--- config.mk ---
export PLATFORM = ihp-sg13g2
export DESIGN_NAME = calc_input_conditioner
export DESIGN_NICKNAME = d
export VERILOG_FILES = /design/src/rtl/calc_input_conditioner_pkg.sv /design/src/rtl/btn_debounce_ch.sv /design/src/rtl/calc_input_conditioner.sv
export SDC_FILE = /design/constraint.sdc
export NUM_CORES = 1
export LEC_CHECK = 0
export ABC_AREA = 1
export BUFFER_PORTS_ARGS = -buffer_cell sg13g2_buf_2
export CAP_MARGIN = 20
export CORE_ASPECT_RATIO = 1.25
export CORE_MARGIN = 24
export CORE_UTILIZATION = 40
export DETAILED_ROUTE_END_ITERATION = 12
export GPL_TIMING_DRIVEN = 0
export PLACE_DENSITY = 0.54
export SLEW_MARGIN = 10
export SYNTH_ARGS = -nofsm -noshare
export SYNTH_HDL_FRONTEND = slang
export SYNTH_SLANG_ARGS = --single-unit
--- constraint.sdc ---
create_clock -name clk -period 2.8 [get_ports clk]
set_input_delay 0.14 -clock clk [delete_from_list [all_inputs] [get_ports clk]]
set_output_delay 0.14 -clock clk [all_outputs]
set_load 0.01 [all_outputs]
--- src/rtl/calc_input_conditioner_pkg.sv ---
// Shared definitions for the calculator input conditioner: button indices and debounce FSM states.
package calc_input_conditioner_pkg;

    // Button bit positions on btn_in / btn_level / btn_press
    localparam int unsigned BTN_C = 0;
    localparam int unsigned BTN_L = 1;
    localparam int unsigned BTN_R = 2;
    localparam int unsigned BTN_U = 3;
    localparam int unsigned BTN_D = 4;

    // Per-button debounce state
    typedef enum logic [1:0] {
        S_LOW  = 2'd0,
        S_RISE = 2'd1,
        S_HIGH = 2'd2,
        S_FALL = 2'd3
    } btn_state_e;

endpackage

--- src/rtl/btn_debounce_ch.sv ---
// One button channel: synchroniser, debounce FSM and stability counter, producing a clean level and a press pulse.
module btn_debounce_ch
    import calc_input_conditioner_pkg::*;
#(
    parameter int unsigned SYNC_STAGES     = 2,
    parameter int unsigned DEBOUNCE_CYCLES = 1000000
) (
    input  logic clk,
    input  logic rst_n,
    input  logic raw,
    output logic level,
    output logic press
);

    localparam int unsigned CNT_W = $clog2(DEBOUNCE_CYCLES + 1);
    localparam logic [CNT_W-1:0] CNT_MAX = CNT_W'(DEBOUNCE_CYCLES);

    logic [SYNC_STAGES-1:0] sync_q;
    logic                   s;
    btn_state_e             state_q, state_d;
    logic [CNT_W-1:0]       cnt_q, cnt_d;
    logic                   level_q, level_d;
    logic                   press_q, press_d;

    assign s = sync_q[SYNC_STAGES-1];

    // Metastability chain; bit 0 takes the raw pin
    always_ff @(posedge clk) begin
        if (!rst_n) begin
            sync_q <= '0;
        end else begin
            sync_q <= {sync_q[SYNC_STAGES-2:0], raw};
        end
    end

    // State, counter and output registers
    always_ff @(posedge clk) begin
        if (!rst_n) begin
            state_q <= S_LOW;
            cnt_q   <= '0;
            level_q <= 1'b0;
            press_q <= 1'b0;
        end else begin
            state_q <= state_d;
            cnt_q   <= cnt_d;
            level_q <= level_d;
            press_q <= press_d;
        end
    end

    // Next-state: any reversal during a RISE/FALL run restarts from the settled state
    always_comb begin
        state_d = state_q;
        cnt_d   = cnt_q;
        level_d = level_q;
        press_d = 1'b0;
        case (state_q)
            S_LOW: begin
                if (s) begin
                    state_d = S_RISE;
                    cnt_d   = CNT_W'(1);
                end
            end
            S_RISE: begin
                if (!s) begin
                    state_d = S_LOW;
                    cnt_d   = '0;
                end else if (cnt_q == CNT_MAX) begin
                    state_d = S_HIGH;
                    level_d = 1'b1;
                    press_d = 1'b1;
                    cnt_d   = '0;
                end else begin
                    cnt_d = cnt_q + CNT_W'(1);
                end
            end
            S_HIGH: begin
                if (!s) begin
                    state_d = S_FALL;
                    cnt_d   = CNT_W'(1);
                end
            end
            S_FALL: begin
                if (s) begin
                    state_d = S_HIGH;
                    cnt_d   = '0;
                end else if (cnt_q == CNT_MAX) begin
                    state_d = S_LOW;
                    level_d = 1'b0;
                    cnt_d   = '0;
                end else begin
                    cnt_d = cnt_q + CNT_W'(1);
                end
            end
            default: begin
                state_d = S_LOW;
                cnt_d   = '0;
                level_d = 1'b0;
            end
        endcase
    end

    assign level = level_q;
    assign press = press_q;

endmodule

--- src/rtl/calc_input_conditioner.sv ---
// Board input front-end for the calculator: debounced buttons with press pulses, synchronised switches.
module calc_input_conditioner
    import calc_input_conditioner_pkg::*;
#(
    parameter int unsigned N_BTN           = 5,
    parameter int unsigned SW_W            = 16,
    parameter int unsigned SYNC_STAGES     = 2,
    parameter int unsigned DEBOUNCE_CYCLES = 1000000
) (
    input  logic             clk,
    input  logic             rst_n,
    input  logic [N_BTN-1:0] btn_in,
    input  logic [SW_W-1:0]  sw_in,
    output logic [N_BTN-1:0] btn_level,
    output logic [N_BTN-1:0] btn_press,
    output logic [SW_W-1:0]  sw_sync
);

    logic [SYNC_STAGES-1:0][SW_W-1:0] sw_q;

    // Switch synchroniser; stage 0 takes the raw bus, last stage drives sw_sync
    always_ff @(posedge clk) begin
        if (!rst_n) begin
            sw_q <= '0;
        end else begin
            sw_q <= {sw_q[SYNC_STAGES-2:0], sw_in};
        end
    end

    assign sw_sync = sw_q[SYNC_STAGES-1];

    // Independent debounce channel per button
    for (genvar i = 0; i < N_BTN; i++) begin : g_btn
        btn_debounce_ch #(
            .SYNC_STAGES    (SYNC_STAGES),
            .DEBOUNCE_CYCLES(DEBOUNCE_CYCLES)
        ) u_ch (
            .clk  (clk),
            .rst_n(rst_n),
            .raw  (btn_in[i]),
            .level(btn_level[i]),
            .press(btn_press[i])
        );
    end

endmodule

--- ihp-sg13g2_excerpts/config.mk ---
# From ihp-sg13g2/config.mk (excerpt)
# A value set with ?= is a default, which the design's own settings replace.
export DONT_USE_CELLS += \
sg13g2_lgcp_1 \
sg13g2_sighold \
sg13g2_slgcp_1 \
sg13g2_dfrbp_2
export IO_PLACER_V ?= Metal2
export IO_PLACER_H ?= Metal3
export CORE_MARGIN ?= 17.5
export PLACE_DENSITY ?= 0.65
export MIN_ROUTING_LAYER    ?= Metal2
export MAX_ROUTING_LAYER    ?= Metal5
--- ihp-sg13g2_excerpts/tech.lef ---
# From ihp-sg13g2/lef/sg13g2_tech.lef (excerpt)
LAYER Metal1
  TYPE ROUTING ;
  DIRECTION HORIZONTAL ;
  PITCH 0.42 ;
  WIDTH 0.16 ;
END Metal1
LAYER Metal2
  TYPE ROUTING ;
  DIRECTION VERTICAL ;
  PITCH 0.48 ;
  WIDTH 0.20 ;
END Metal2
LAYER Metal3
  TYPE ROUTING ;
  DIRECTION HORIZONTAL ;
  PITCH 0.42 ;
  WIDTH 0.20 ;
END Metal3
LAYER Metal4
  TYPE ROUTING ;
  DIRECTION VERTICAL ;
  PITCH 0.48 ;
  WIDTH 0.20 ;
END Metal4
LAYER Metal5
  TYPE ROUTING ;
  DIRECTION HORIZONTAL ;
  PITCH 0.42 ;
  WIDTH 0.20 ;
END Metal5
# From ihp-sg13g2/lef/sg13g2_stdcell.lef (excerpt)
SITE CoreSite
  CLASS CORE ;
  SIZE 0.48 BY 3.78 ;
END CoreSite
--- ihp-sg13g2_excerpts/setRC.tcl ---
# From ihp-sg13g2/setRC.tcl (excerpt)
# kohm/um and pF/um, for estimates until the routed wires are extracted.
set_layer_rc -layer Metal2 -resistance 2.53519E-03 -capacitance 1.69121E-04
set_layer_rc -layer Metal3 -resistance 1.54329E-03 -capacitance 1.82832E-04
set_layer_rc -layer Metal4 -resistance 6.31424E-04 -capacitance 1.66454E-04
set_layer_rc -layer Metal5 -resistance 6.84051E-04 -capacitance 8.57431E-05
set_wire_rc -signal -resistance 2.07259E-03 -capacitance 1.73072E-04
set_wire_rc -clock -resistance 2.48603E-03 -capacitance 1.44812E-04
--- ihp-sg13g2_excerpts/cells.lib ---
/* An excerpt, not the whole library; the values are those that the flow read. Cells: for some kinds
   of gate, the type with the most instances after synthesis of the first run. Some cells of the
   worst setup path after layout of the first run are included. Delay tables are given for some arcs
   of that path, cut to the rows and columns near its slews and loads. Where several tables fit an
   arc's edges, the slowest sets its delay; tables that set no delay on this path are left out. The
   other tables are samples, cut to their first index points. Everything else is left out. */
/* ihp-sg13g2/lib/sg13g2_stdcell_typ_1p20V_25C.lib */
library (sg13g2_stdcell_typ_1p20V_25C) {
  delay_model : table_lookup;
  capacitive_load_unit (1,pf);
  leakage_power_unit : "1pW";
  time_unit : "1ns";
  voltage_unit : "1V";
  input_threshold_pct_fall : 50;
  input_threshold_pct_rise : 50;
  nom_temperature : 25;
  nom_voltage : 1.2;
  output_threshold_pct_fall : 50;
  output_threshold_pct_rise : 50;
  slew_lower_threshold_pct_fall : 20;
  slew_lower_threshold_pct_rise : 20;
  slew_upper_threshold_pct_fall : 80;
  slew_upper_threshold_pct_rise : 80;
  operating_conditions (sg13g2_stdcell_typ_1p20V_25C) {
    process : 1;
    temperature : 25;
    voltage : 1.2;
  }
  lu_table_template (TIMING_DELAY_7x7ds1) {
    variable_1 : input_net_transition;
    variable_2 : total_output_net_capacitance;
  }
  power_lut_template (passive_POWER_7x1ds1) {
    variable_1 : input_transition_time;
  }
  cell (sg13g2_a21oi_1) {
    area : 9.072;
    pin (Y) {
      direction : "output";
      function : "!((A1*A2)+B1)";
      timing () {
        related_pin : "A1";
        timing_sense : negative_unate;
        timing_type : combinational;
        cell_rise (TIMING_DELAY_7x7ds1) {
          index_1 ("0.0186, 0.0966, 0.174");
          index_2 ("0.0234, 0.039");
          values ( \
            "0.178703, 0.268736", \
            "0.211162, 0.301619", \
            "0.238452, 0.33006" \
          );
        }
      }
    }
    pin (A1) {
      direction : "input";
      capacitance : 0.00301392;
      rise_capacitance : 0.00298592;
      fall_capacitance : 0.00304192;
    }
    pin (A2) {
      direction : "input";
      capacitance : 0.00304949;
      rise_capacitance : 0.00309582;
      fall_capacitance : 0.00300316;
    }
    pin (B1) {
      direction : "input";
      capacitance : 0.00287829;
      rise_capacitance : 0.0029488;
      fall_capacitance : 0.00280779;
    }
  }
  cell (sg13g2_a221oi_1) {
    area : 14.5152;
    pin (Y) {
      direction : "output";
      function : "!((A1*A2)+(B1*B2)+C1)";
      timing () {
        related_pin : "C1";
        timing_sense : negative_unate;
        timing_type : combinational;
        when : "(!A1 * !A2 * B1 * !B2)";
        cell_rise (TIMING_DELAY_7x7ds1) {
          index_1 ("0.0186, 0.0966, 0.174");
          index_2 ("0.001, 0.0234, 0.039");
          values ( \
            "0.0608354, 0.227885, 0.341697", \
            "0.0892334, 0.26018, 0.37449", \
            "0.109292, 0.292247, 0.406441" \
          );
        }
      }
    }
    pin (A1) {
      direction : "input";
      capacitance : 0.00296655;
      rise_capacitance : 0.00294125;
      fall_capacitance : 0.00299185;
    }
    pin (A2) {
      direction : "input";
      capacitance : 0.00300247;
      rise_capacitance : 0.00305076;
      fall_capacitance : 0.00295419;
    }
    pin (B1) {
      direction : "input";
      capacitance : 0.00292453;
      rise_capacitance : 0.00291621;
      fall_capacitance : 0.00293285;
    }
    pin (B2) {
      direction : "input";
      capacitance : 0.00302059;
      rise_capacitance : 0.00308525;
      fall_capacitance : 0.00295594;
    }
    pin (C1) {
      direction : "input";
      capacitance : 0.0028559;
      rise_capacitance : 0.00293337;
      fall_capacitance : 0.00277843;
    }
  }
  cell (sg13g2_buf_1) {
    area : 7.2576;
    pin (X) {
      direction : "output";
      function : "A";
      timing () {
        related_pin : "A";
        timing_sense : positive_unate;
        timing_type : combinational;
        cell_fall (TIMING_DELAY_7x7ds1) {
          index_1 ("0.0186, 0.0966");
          index_2 ("0.001, 0.0234, 0.039");
          values ( \
            "0.0526983, 0.107891, 0.142774", \
            "0.0854813, 0.142136, 0.177085" \
          );
        }
      }
    }
    pin (A) {
      direction : "input";
      capacitance : 0.00226339;
      rise_capacitance : 0.00229273;
      fall_capacitance : 0.00223405;
    }
  }
  cell (sg13g2_dfrbpq_1) {
    area : 48.9888;
    cell_leakage_power : 510.516;
    pin (Q) {
      direction : "output";
      function : "IQ";
      timing () {
        related_pin : "CLK";
        timing_sense : non_unate;
        timing_type : rising_edge;
        cell_rise (TIMING_DELAY_7x7ds1) {
          index_1 ("0.0186, 0.0966, 0.174");
          index_2 ("0.001, 0.0234");
          values ( \
            "0.156312, 0.221556", \
            "0.193883, 0.259702", \
            "0.219552, 0.28525" \
          );
        }
      }
    }
    pin (CLK) {
      direction : "input";
      capacitance : 0.00276968;
      rise_capacitance : 0.00296935;
      fall_capacitance : 0.00253673;
      internal_power () {
        rise_power (passive_POWER_7x1ds1) {
          index_1 ("0.0186, 0.0966");
          values ( \
            "0.0110468, 0.0106605" \
          );
        }
      }
    }
    pin (D) {
      direction : "input";
      capacitance : 0.00141962;
      rise_capacitance : 0.00140953;
      fall_capacitance : 0.00142972;
    }
    pin (RESET_B) {
      direction : "input";
      capacitance : 0.00508666;
      rise_capacitance : 0.00509659;
      fall_capacitance : 0.00507838;
    }
    ff (IQ,IQN) {
      clear : "RESET_B'";
      clocked_on : "CLK";
      next_state : "D";
    }
  }
  cell (sg13g2_inv_1) {
    area : 5.4432;
    cell_leakage_power : 63.0032;
    pin (Y) {
      direction : "output";
      function : "!(A)";
      timing () {
        related_pin : "A";
        timing_sense : negative_unate;
        timing_type : combinational;
        cell_fall (TIMING_DELAY_7x7ds1) {
          index_1 ("0.0966, 0.174, 0.3294, 0.6408, 1.263");
          index_2 ("0.001, 0.0234, 0.039");
          values ( \
            "0.0396842, 0.11785, 0.155482", \
            "0.0504068, 0.151895, 0.196172", \
            "0.0639681, 0.20284, 0.259958", \
            "0.0825663, 0.278092, 0.355484", \
            "0.10692, 0.382434, 0.493138" \
          );
        }
      }
    }
    pin (A) {
      direction : "input";
      capacitance : 0.00286745;
      rise_capacitance : 0.0029192;
      fall_capacitance : 0.00281571;
    }
  }
  cell (sg13g2_nand2_1) {
    area : 7.2576;
    cell_leakage_power : 81.2456;
    pin (Y) {
      direction : "output";
      function : "!(A*B)";
    }
    pin (A) {
      direction : "input";
      capacitance : 0.00288593;
      rise_capacitance : 0.00292764;
      fall_capacitance : 0.00284422;
    }
    pin (B) {
      direction : "input";
      capacitance : 0.00297812;
      rise_capacitance : 0.00309603;
      fall_capacitance : 0.0028602;
    }
  }
  cell (sg13g2_nor2_1) {
    area : 7.2576;
    pin (Y) {
      direction : "output";
      function : "!(A+B)";
      timing () {
        related_pin : "B";
        timing_sense : negative_unate;
        timing_type : combinational;
        cell_rise (TIMING_DELAY_7x7ds1) {
          index_1 ("0.0186, 0.0966, 0.174, 0.3294");
          index_2 ("0.039, 0.0648, 0.108");
          values ( \
            "0.257977, 0.406183, 0.654438", \
            "0.293381, 0.442158, 0.690831", \
            "0.327929, 0.476635, 0.725244", \
            "0.395804, 0.54924, 0.798443" \
          );
        }
      }
    }
    pin (A) {
      direction : "input";
      capacitance : 0.00304068;
      rise_capacitance : 0.00301218;
      fall_capacitance : 0.00306918;
    }
    pin (B) {
      direction : "input";
      capacitance : 0.00291906;
      rise_capacitance : 0.00299277;
      fall_capacitance : 0.00284534;
    }
  }
  cell (sg13g2_xnor2_1) {
    area : 14.5152;
    pin (Y) {
      direction : "output";
      function : "!(A^B)";
      timing () {
        related_pin : "A";
        timing_sense : non_unate;
        timing_type : combinational;
        cell_rise (TIMING_DELAY_7x7ds1) {
          index_1 ("0.0186, 0.0966");
          index_2 ("0.001, 0.0234, 0.039");
          values ( \
            "0.0543961, 0.186415, 0.276347", \
            "0.0819378, 0.218583, 0.308879" \
          );
        }
      }
    }
    pin (A) {
      direction : "input";
      capacitance : 0.00562179;
      rise_capacitance : 0.00565498;
      fall_capacitance : 0.0055886;
    }
    pin (B) {
      direction : "input";
      capacitance : 0.00508831;
      rise_capacitance : 0.00510961;
      fall_capacitance : 0.00506701;
    }
  }
}
## Use of the excerpt's cells after synthesis of the first run

Cells by type:

| cell | count | area of all instances (um^2) |
|---|---|---|
| inv_1 | 167 | 909.0 |
| dfrbpq_1 | 162 | 7936.2 |
| nand2_1 | 132 | 958.0 |
| nor2_1 | 83 | 602.4 |
| a21oi_1 | 69 | 626.0 |
| buf_1 | 45 | 326.6 |
| a221oi_1 | 28 | 406.4 |
| xnor2_1 | 9 | 130.6 |
| types not in the excerpt (20) | 235 | 2416.4 |
| total | 930 | 14311.6 |

## Cell delays on the worst setup path of the routed design of the first run

Extracted parasitics: loads include the wires, and delays are computed at the effective capacitance, not at the whole load.

| launch | value |
|---|---|
| path type | reg-to-reg |
| launch clock arrival | 0.3662 ns |

Arcs:

| cell | arc | transitions | input wire delay (ns) | input transition (ns) | output load (pF) | arc delay (ns) |
|---|---|---|---|---|---|---|
| dfrbpq_1 | CLK to Q | rise to rise | 0.0000 | 0.0261 | 0.0175 | 0.2079 |
| xnor2_1 | A to Y | rise to rise | 0.0001 | 0.0788 | 0.0231 | 0.2094 |
| inv_1 | A to Y | rise to fall | 0.0006 | 0.2134 | 0.0106 | 0.1013 |
| buf_1 | A to X | fall to fall | 0.0000 | 0.0736 | 0.0356 | 0.1590 |
| nor2_1 | B to Y | fall to rise | 0.0007 | 0.1158 | 0.0445 | 0.3330 |
| inv_1 | A to Y | rise to fall | 0.0009 | 0.3747 | 0.0156 | 0.1626 |
| a21oi_1 | A1 to Y | fall to rise | 0.0001 | 0.1274 | 0.0284 | 0.2506 |
| inv_1 | A to Y | rise to fall | 0.0007 | 0.2617 | 0.0280 | 0.1956 |
| a221oi_1 | C1 to Y | fall to rise | 0.0004 | 0.1397 | 0.0050 | 0.1317 |

| end of the path | value |
|---|---|
| arrival time | 2.1210 ns |
| data required time | 3.0200 ns |
| slack | 0.8990 ns |

==> run metrics, run 1 <==
vias in the first global route=6550; pre-CTS WS=0.8457 ns; Total GRT Usage=5.942%; Crit path required time=slightly above 3 ns; Min-Delay Path Class=in2reg; CP Capture Type=register; Die ar.=56360 sq um; wire length per cell=between 20 and 25 um; # DRC=0; pwr/cell area=about 330 nW/um^2; Hold EP=g_btn[4].u_ch.press; core area=35130 sq um; Via density=5.175; Max Freq=526.0 MHz; synthesis-stage register bit count=162; CP arrival=2.12 ns; row count=55; synth warn=1; final hold violations=0; Primary FF master, synth=dfrbpq_1; n_taps=0; first-pass GRT wire length=39.74 mm; Syn Std Cell Area=between 10000 and 15000 sq um; max-fanout violation count=1; root buf cell=buf_8; most frequent CP cell=inv_1; Total Power=5.944 mW; final setup TNS=0 ns; vias=6376; status=finished, violations left; commonest non-fill, non-tap cells in the layout=inv_1, dfrbpq_1, tiehi, nand2_1, nor2_1; Slew Limit Fails=0; port bufs=47; syn avg cell area=15.39 sq um; nets@finish=1255; synth top area cells=dfrbpq_1, nand2_1, inv_1; CTS Sinks=~160; critical path type=reg2reg; Final Core Density=51.03%; Worst R2R End=g_btn[2].u_ch.cnt_q[4]; initial antenna violation count=0; Placer Congestion=between 0.5 and 0.6; layout cell share with drive strength beyond 1=a little over a tenth; Top Ports=49; CP max stage cell=nor2_1; top-area cell type share of the netlist area=a little under three fifths; ordered cell list for the critical path=xnor2_1 -> inv_1 -> buf_1 -> nor2_1 -> inv_1 -> a21oi_1 -> inv_1 -> a221oi_1; Seq/Total Area, Yosys=55.45%; Peak supply drop=3.941 mV; Max Cap Viol=0; synth-to-layout area growth=25.24%; R2R Path Start=g_btn[2].u_ch.state_q[1]; post-route ant nets=0; Worst R2R Setup Slack=roughly 0.90 ns; WHS Path Cells=3; skew final=0.005877 ns; post-CTS setup buffer count=0; starting DRC count in detailed routing=254; final worst-path cycle share=67.89%; Worst setup SP type=register; starting density of the core=40.74%; DIE WIDTH=217.2 um; Critical Path Max Stage Delay=0.33 ns; max_slew headroom=82.46%; Die Y-Extent=approximately 260 um; drt first pass iters=4; cells after synthesis=930; Final Critical Period=1.901 ns; Congestion Overflow GR=0; RSZ-0062 raised after global routing=false; Final HPWL DP=18.51 mm; Register-to-Register Path Depth=8; Lkg Pwr=around 1200 nW; Reg clk slew, reported paths=0.03 ns; Final Worst Setup Slack=approximately 0.90 ns; failing checks=fanout limit; TritonCTS Buffers=49; commonest non-fill, non-tap cell in the layout=inv_1; largest net degree at the start of global routing=17; clk buf depth=3; final setup fails=0; antenna cells=0; CTS H-tree lvls=5; largest area contributor in the netlist=dfrbpq_1; critical-path maximum fanout=8; worst-margin pin slew=0.4399 ns; number of library cell types mapped by synthesis=28; Routed WL=24.65 mm; CTS tree=done; Worst-Skew Late Latency=between 0.3 and 0.4 ns; worst hold path startpoint=rst_n
==> area by class of cell <==
class | count | area [sq um]
Timing Repair Buffer | 90 | 929.0
Inverter | 168 | 916.3
Clock buffer | 49 | 1504
Fill cell | 2036 | 17200
Multi-Input combinational cell | 554 | 5126
Clock inverter | 2 | 10.89
Buffer | 45 | 326.6
Sequential cell | 162 | 7936
Tie cell | 162 | 1176
==> where the power goes <==
part           total [mW]  switching [mW]  internal [mW]
combinational       0.269           0.188         0.0805
sequential           3.22          0.0202           3.20
clock                2.46           0.760           1.69
total                5.94           0.969           4.97
==> cells by family (layout without fill, tap and decap cells) <==
| kind of cell | count (synthesis) | count (layout) | synth area share (%) |
|---|---|---|---|
| other cells | 1 | 162 | 0.05071 |
| buf+inv | 213 | 354 | 8.684 |
| simple gates | 401 | 401 | 24.54 |
| flops | 162 | 162 | 55.45 |
| xor+xnor | 10 | 10 | 1.014 |
| compound gates | 143 | 143 | 10.25 |
==> worst max-delay path: cells and delay by family, from the launching register on <==
family          cells  cell delay [ns]
flops               1             0.21
simple gates        1             0.33
buf+inv             4             0.62
xor+xnor            1             0.21
compound gates      2             0.38
==> worst max-delay path by stage <==
stage | startpoint | end | depth (start not counted)
6_report | g_btn[2].u_ch.state_q[1] | g_btn[2].u_ch.cnt_q[4] | 8
5_1_grt | g_btn[2].u_ch.state_q[1] | g_btn[2].u_ch.cnt_q[4] | 8
4_1_cts | g_btn[2].u_ch.state_q[1] | g_btn[2].u_ch.cnt_q[4] | 8
3_5_place_dp | g_btn[2].u_ch.state_q[1] | g_btn[2].u_ch.cnt_q[4] | 8
3_3_place_gp | g_btn[2].u_ch.state_q[1] | g_btn[2].u_ch.cnt_q[8] | 7
2_1_floorplan | g_btn[1].u_ch.cnt_q[1] | g_btn[1].u_ch.cnt_q[19] | 11
==> per-stage QoR <==
step                cells  hold slack, ns  instance area [sq um]
floorplan            1091          0.2231                  15480
global placement     1138          0.2427                  15910
detailed placement   1160          0.2456                  16070
CTS                  1232         0.02124                  17920
global route         1232         0.03767                  17920
finish               1232         0.03466                  17920
==> sequential cells by signal (all words and copies together), names as in the netlist <==
| name | flops |
|---|---|
| g_btn.u_ch.cnt_q | 100 |
| g_btn.u_ch.level | 5 |
| g_btn.u_ch.press | 5 |
| g_btn.u_ch.state_q | 10 |
| g_btn.u_ch.sync_q | 10 |
| sw_q | 16 |
| sw_sync | 16 |
==> Yosys cell counts, types with 2 or more instances <==
library cell and count:
nand3_1 29, dfrbpq_1 162, nor2_2 8, nand4_1 26, a21oi_1 69, a22oi_1 10
o21ai_1 36, nor4_1 16, nand3b_1 4, and3_1 3, a221oi_1 28, nand2_2 14
nor3_2 13, buf_1 45, nor4_2 2, nand2b_1 16, nor2b_1 8, and2_1 2
xnor2_1 9, nand2_1 132, nor2_1 83, inv_1 167, nor3_1 43
==> layer usage <==
metal / global-route usage [%] / wire length [um] / vias up
Metal4: 0.02307 / 243 / 2
Metal1: - / - / 3615
Metal3: 9.510 / 10720 / 44
Metal5: 0 / 3 / -
Metal2: 14.77 / 13680 / 2715
==> repair_timing <==
action                                 4_1_cts  5_1_grt
resized for setup                            0        0
setup endpoints to repair                    0        0
endpoints found under the hold margin       21        0
hold buffers                                21        0
(Power assumes the default switching activity.)
==> inputs of run 2 (changes only) <==
==> constraint.sdc (replaced) <==
create_clock -name clk -period 1.8 [get_ports clk]
set_input_delay 0.09 -clock clk [delete_from_list [all_inputs] [get_ports clk]]
set_output_delay 0.09 -clock clk [all_outputs]
set_load 0.01 [all_outputs]
==> run 2 against run 1 <==
  * The run ends with fanout limit, setup timing unresolved
  * Setup slack got worse by 0.94 ns
  * Global-route usage about the same
  * Final cell count increased by 8.0%
  * Power grew 56%
  * Cell area rose by 4.7%
  * Fmax increased by 3.0%
  * Sequential power grew 56%
==> run metrics, run 2 (synthesis gave the netlist of run 1 again) <==
status=finished, violations left (unchanged); failing checks=fanout limit, setup timing (was fanout limit); wire length per cell=19.49 um (was 20.01 um); final hold violations=0 (unchanged); pwr/cell area=494.9 nW/um^2 (was 331.6 nW/um^2); Reg clk slew, reported paths=0.03 ns (about the same); CTS tree=done (unchanged); Metal2 wire length=14.11 mm (was 13.68 mm); origin of the worst setup path=g_btn[0].u_ch.cnt_q[0] (was g_btn[2].u_ch.state_q[1]); internal power=7.769 mW (was 4.974 mW); starting DRC count in detailed routing=325 (was 254); root buf cell=buf_8 (unchanged); Peak supply drop=6.892 mV (was 3.941 mV); Top Ports=49 (unchanged); Lkg Pwr=1105 nW (was 1153 nW); Die ar.=56360 sq um (unchanged); Register-to-Register Path Depth=20 (was 8); Metal4 WL=763 um (was 243 um); CP Capture Type=register (unchanged); max reg flops=100 (unchanged); # fillers=2008 (was 2036); NetSw=1.520 mW (was 0.9687 mW); Crit path required time=2.05 ns (was 3.02 ns); Worst R2R End=g_btn[0].u_ch.cnt_q[10] (was g_btn[2].u_ch.cnt_q[4]); first-pass GRT wire length=39.85 mm (was 39.74 mm); Placed Area=16070 sq um (unchanged); clk buf depth=3 (unchanged); Min-Delay Path Class=in2reg (unchanged); Seq pwr share=53.9% (was 54.2%); crit path to=g_btn[0].u_ch.cnt_q[10] (was g_btn[2].u_ch.cnt_q[4]); starting density of the core=40.74% (unchanged); vias in the first global route=6567 (was 6550); port bufs=47 (unchanged); Worst R2R Setup Slack=-0.05 ns (was 0.90 ns); Metal3 WL=11.04 mm (was 10.72 mm); n_taps=0 (unchanged); Biggest register=g_btn.u_ch.cnt_q (unchanged); Congestion Overflow GR=0 (unchanged); final setup TNS=-0.08691 ns (was 0 ns); Final Core Density=53.44% (was 51.03%); initial antenna violation count=0 (unchanged); row count=55 (unchanged); Worst setup SP type=register (unchanged); register area=7953 sq um (was 7936 sq um); Max Cap Viol=0 (unchanged); vias=6765 (was 6376); drt first pass iters=4 (unchanged); Logic pwr share=5.0% (was 4.5%); Placer Congestion=0.5073 (unchanged); final worst-path cycle share=102.5% (was 67.89%); DIE WIDTH=217.2 um (unchanged); RSZ-0062 raised after global routing=true (was false); worst-margin pin slew=0.3658 ns (was 0.4399 ns); Sw Share=16.36% (was 16.30%); R2R Path Start=g_btn[0].u_ch.cnt_q[0] (was g_btn[2].u_ch.state_q[1]); max_slew headroom=85.41% (was 82.46%); max-fanout violation count=1 (unchanged); antenna cells=0 (unchanged); pre-CTS WS=-0.1543 ns (was 0.8457 ns); core area=35130 sq um (unchanged); CTS Sinks=162 (unchanged); Total Power=9.291 mW (was 5.944 mW); critical-path maximum fanout=4 (was 8); Slew Limit Fails=0 (unchanged); nets@finish=1353 (was 1255); post-route ant nets=0 (unchanged); synth-to-layout area growth=31.16% (was 25.24%); Via density=5.086 (was 5.175); commonest non-fill, non-tap cells in the layout=inv_1, tiehi, buf_1, dfrbpq_1, nand2_1 (was inv_1, dfrbpq_1, tiehi, nand2_1, nor2_1); Final HPWL DP=18.51 mm (unchanged); skew final=0.004883 ns (was 0.005877 ns); Routed WL=25.92 mm (was 24.65 mm); critical path type=reg2reg (unchanged); Die Y-Extent=259.5 um (unchanged); largest net degree at the start of global routing=17 (unchanged); Worst-Skew Late Latency=0.37 ns (about the same); Clk pwr share=41.1% (was 41.3%); CP arrival=2.09 ns (was 2.12 ns); area of the multi-input gates=5204 sq um (was 5126 sq um); final setup fails=4 (was 0); Final Worst Setup Slack=-0.04501 ns (was 0.8990 ns); Final Critical Period=1.845 ns (was 1.901 ns); Max Freq=542.0 MHz (was 526.0 MHz); commonest non-fill, non-tap cell in the layout=inv_1 (unchanged); Total GRT Usage=5.955% (was 5.942%); CTS H-tree lvls=5 (unchanged); TritonCTS Buffers=49 (unchanged); layout cell share with drive strength beyond 1=12.86% (was 10.96%); # DRC=0 (unchanged); post-route cell area=18770 sq um (was 17920 sq um)
run 2: cell count changes in the layout (fill, tap and decap cells not counted), sizes merged:
cell	before	now
buf	163	260
dlygate4sd3	21	22
run 2: how the worst min path moves through the flow:
stage	cells after the start	startpoint	slack, ns	endpoint
global route	4	sw_in[5]	0.22	sw_q[5]
finish	4	sw_in[15]	0.25	sw_q[15]
CTS	4	sw_in[3]	0.22	sw_q[3]
detailed placement	3	sw_in[3]	0.24	sw_q[3]
floorplan	2	btn_in[0]	0.17	g_btn[0].u_ch.sync_q[0]
global placement	3	sw_in[9]	0.24	sw_q[9]
run 2: area by class of cell:
| class | count | area share, % |
|---|---|---|
| flip-flops and latches | 162 | 42.36 |
| multi-input cells | 554 | 27.72 |
| repair buffers | 188 | 8.931 |
| clock buffers | 49 | 8.013 |
| tie cells | 162 | 6.263 |
| inverters | 168 | 4.910 |
| plain buffers | 45 | 1.740 |
| clock inverters | 2 | 0.05799 |
run 2: power groups by stage:
stage	sequential, mW	clock (mW)	combinational, mW
floorplan	5.04	0	0.246
CTS	5.01	3.89	0.425
detailed placement	5.05	0	0.392
finish	5.01	3.82	0.462
global placement	5.05	0	0.373
global route	5.01	4.04	0.525
run 2: routing by layer:
metal | share of wire, % | vias to the layer above | GRT usage, %
Metal1 | - | 3812 | -
Metal2 | 54 | 2870 | 14.82
Metal3 | 43 | 83 | 9.522
Metal4 | 2.9 | 0 | 0.02307
Metal5 | 0 | - | 0
run 2: critical path, stage by stage, from the launching register on:
cell	delay, ns
dfrbpq_2	0.19
nand2_2	0.08
nor2_2	0.10
nand2_2	0.09
nor2_2	0.08
nand2_2	0.08
nor2_2	0.08
nand2_2	0.08
nor2_2	0.09
nand3_1	0.13
buf_1	0.10
buf_1	0.06
buf_1	0.06
buf_1	0.06
buf_1	0.07
buf_1	0.07
buf_1	0.07
buf_1	0.06
buf_1	0.07
a22oi_1	0.07
nor3_1	0.05
run 2: what timing repair did:
| item | 4_1_cts | 5_1_grt |
|---|---|---|
| pin swaps | 0 | 40 |
| hold buffers | 22 | 0 |
| hold endpoints to repair | 22 | 0 |
| gates resized for setup | 2 | 29 |
| endpoints found under the setup margin | 10 | 52 |
| setup buffers | 2 | 104 |
run 2: stage by stage:
step                      hold slack [ns]  instances
after floorplan                    0.1731       1091
after global placement             0.2372       1138
after detailed placement           0.2391       1160
after CTS                          0.2170       1235
after global routing               0.2239       1330
final                              0.2462       1330
==> inputs of run 3 (changes only) <==
--- a/config.mk
+++ b/config.mk
@@ -10,10 +10,10 @@
 export CAP_MARGIN = 20
 export CORE_ASPECT_RATIO = 1.25
 export CORE_MARGIN = 24
-export CORE_UTILIZATION = 40
+export CORE_UTILIZATION = 50
 export DETAILED_ROUTE_END_ITERATION = 12
 export GPL_TIMING_DRIVEN = 0
-export PLACE_DENSITY = 0.54
+export PLACE_DENSITY = 0.66
 export SLEW_MARGIN = 10
 export SYNTH_ARGS = -nofsm -noshare
 export SYNTH_HDL_FRONTEND = slang
==> run 3 against run 2 <==
  * The run ends with fanout limit unresolved
  * Routed wire length down 3.3%
  * Non-clock buffer count down 31
  * Critical endpoint is now g_btn[2].u_ch.cnt_q[19]
  * Count of clock-buffer cells in the layout unchanged
  * Largest power group unchanged
  * Cell area is 1.6% lower
  * Register-to-register slack improved by 0.06 ns
  * Combinational power is 5.8% lower
==> run metrics, run 3 (synthesis gave the netlist of run 1 again) <==
status=finished, violations left (unchanged); failing checks=fanout limit (was fanout limit, setup timing); Final Worst Setup Slack=0.01859 ns (was -0.04501 ns); CP delay by family, top=simple AND/OR/NAND/NOR gates (unchanged); first-pass GRT wire length=39.29 mm (was 39.85 mm); Die ar.=47270 sq um (was 56360 sq um); Critical Path Max Stage Delay=0.24 ns (was 0.19 ns); Metal3 WL=10.33 mm (was 11.04 mm); CP arrival=2.02 ns (was 2.09 ns); pwr/cell area=500.6 nW/um^2 (was 494.9 nW/um^2); internal power=7.753 mW (was 7.769 mW); vias in the first global route=6494 (was 6567); vias=6772 (was 6765); post-route ant nets=0 (unchanged); NetSw=1.497 mW (was 1.520 mW); Lkg Pwr=688.6 nW (was 1105 nW); Sw Share=16.18% (was 16.36%); skew final=0.004085 ns (was 0.004883 ns); Worst setup SP type=register (unchanged); drt first pass iters=4 (unchanged); RSZ-0062 raised after global routing=true (unchanged); Total Power=9.251 mW (was 9.291 mW); starting DRC count in detailed routing=368 (was 325); # fillers=1410 (was 2008); final hold violations=0 (unchanged); Final Critical Period=1.781 ns (was 1.845 ns); final setup TNS=0 ns (was -0.08691 ns); Logic pwr share=4.7% (was 5.0%); Max Freq=561.4 MHz (was 542.0 MHz); Final HPWL DP=17.85 mm (was 18.51 mm); Final Core Density=65.99% (was 53.44%); antenna cells=0 (unchanged); TritonCTS Buffers=49 (unchanged); Die Y-Extent=237.2 um (was 259.5 um); Metal2 wire length=14.03 mm (was 14.11 mm); root buf cell=buf_8 (unchanged); final setup fails=0 (was 4); clk buf depth=3 (unchanged); CP max stage cell=nand4_1 (was dfrbpq_2); CTS Sinks=162 (unchanged); Min-Delay Path Class=in2reg (unchanged); CP Capture Type=register (unchanged); largest net degree at the start of global routing=17 (unchanged); wire length per cell=19.29 um (was 19.49 um); Clk pwr share=41.1% (about the same); critical-path maximum fanout=4 (unchanged); dpl cells=1160 (unchanged); max reg flops=100 (unchanged); Final Instance Count excl. Fillers=1299 (was 1330); Placed Area=16070 sq um (unchanged); commonest non-fill, non-tap cell in the layout=inv_1 (unchanged); post-route cell area=18480 sq um (was 18770 sq um); n_taps=0 (unchanged); Hold WS=0.2413 ns (was 0.2462 ns); Placer Congestion=0.5216 (was 0.5073); Top Ports=49 (unchanged); pre-CTS WS=-0.07505 ns (was -0.1543 ns); Routed WL=25.06 mm (was 25.92 mm); CP Buf/Inv Count=0 (was 9); DIE WIDTH=199.3 um (was 217.2 um); Worst-Skew Late Latency=0.37 ns (about the same); critical path type=reg2reg (unchanged); nets@finish=1322 (was 1353); Via density=5.213 (was 5.086); Biggest register=g_btn.u_ch.cnt_q (unchanged); worst-margin pin slew=0.3638 ns (was 0.3658 ns); Slew Limit Fails=0 (unchanged); Max Cap Viol=0 (unchanged); Total GRT Usage=7.142% (was 5.955%); Reg clk slew, reported paths=0.03 ns (about the same); max-fanout violation count=1 (unchanged); ordered cell list for the critical path=nand3_1 -> nor3_2 -> nand2_2 -> nor4_2 -> nand4_1 -> nor2_2 -> nand3_1 -> nor3_2 -> a21oi_1 -> nor3_1 (was nand2_2 -> nor2_2 -> nand2_2 -> nor2_2 -> nand2_2 -> nor2_2 -> nand2_2 -> nor2_2 -> nand3_1 -> buf_1 -> buf_1 -> buf_1 -> buf_1 -> buf_1 -> buf_1 -> buf_1 -> buf_1 -> buf_1 -> a22oi_1 -> nor3_1); # DRC=0 (unchanged); max_slew headroom=85.49% (was 85.41%); synth-to-layout area growth=29.12% (was 31.16%); row count=49 (was 55); final worst-path cycle share=98.97% (was 102.5%); CTS H-tree lvls=5 (unchanged); Metal4 WL=701 um (was 763 um); port bufs=47 (unchanged); Seq pwr share=54.2% (was 53.9%); Congestion Overflow GR=0 (unchanged); commonest non-fill, non-tap cells in the layout=inv_1, tiehi, dfrbpq_1, nand2_1, buf_1 (was inv_1, tiehi, buf_1, dfrbpq_1, nand2_1); Crit path required time=2.04 ns (was 2.05 ns); Peak supply drop=13.05 mV (was 6.892 mV); CTS tree=done (unchanged); starting density of the core=51.10% (was 40.74%); initial antenna violation count=0 (unchanged); layout cell share with drive strength beyond 1=12.01% (was 12.86%); core area=28010 sq um (was 35130 sq um)
run 3: changes by cell type in the layout (fill, tap and decap cells not counted), moves of 3 or more:
| cell | before | now |
|---|---|---|
| buf_1 | 155 | 129 |
| buf_2 | 54 | 51 |
| nor3_1 | 38 | 41 |
| nor3_2 | 18 | 15 |
run 3: layer usage:
metal | share of wire, % | GRT usage, %
Metal5 | 0 | 0
Metal4 | 2.8 | 0
Metal3 | 41 | 10.70
Metal2 | 56 | 18.74
run 3: layout make-up:
cell class / instances / area [sq um] / share of cell area [%]
buffer: 45 / 326.6 / 1.767
clock buffer: 49 / 1504 / 8.139
clock inverter: 2 / 10.89 / 0.05891
inverter: 168 / 918.1 / 4.968
multi-input combinational: 554 / 5160 / 27.92
sequential: 162 / 7953 / 43.03
tie: 162 / 1176 / 6.362
timing repair buffer: 157 / 1432 / 7.747
run 3: power by group through the flow:
stage	registers [mW]	clock network [mW]	logic, mW
after floorplan	5.04	0	0.246
after global placement	5.05	0	0.362
after detailed placement	5.05	0	0.382
after CTS	5.01	3.86	0.415
after global routing	5.02	4.04	0.497
final	5.01	3.80	0.435
run 3: path summary, 6_finish.rpt:
path                     startpoint                       to  slack [ns]  cells after the start
max          g_btn[2].u_ch.cnt_q[0]  g_btn[2].u_ch.cnt_q[19]        0.02                     10
min                        sw_in[3]                  sw_q[3]        0.24                      4
max reg2reg  g_btn[2].u_ch.cnt_q[0]  g_btn[2].u_ch.cnt_q[19]        0.02                     10
min reg2reg                sw_q[15]              sw_sync[15]        0.25                      2
run 3: what timing repair did:
item	CTS	global route
hold buffers	22	0
setup buffers	2	64
setup endpoints to repair	9	37
gates resized for setup	1	17
hold endpoints to repair	22	0
pin swaps	1	37
run 3: worst min-delay path: cells and delay by family:
kind | cells | cell delay, ns
buffers and inverters | 3 | 0.46
AND/OR/NAND/NOR | 1 | 0.03
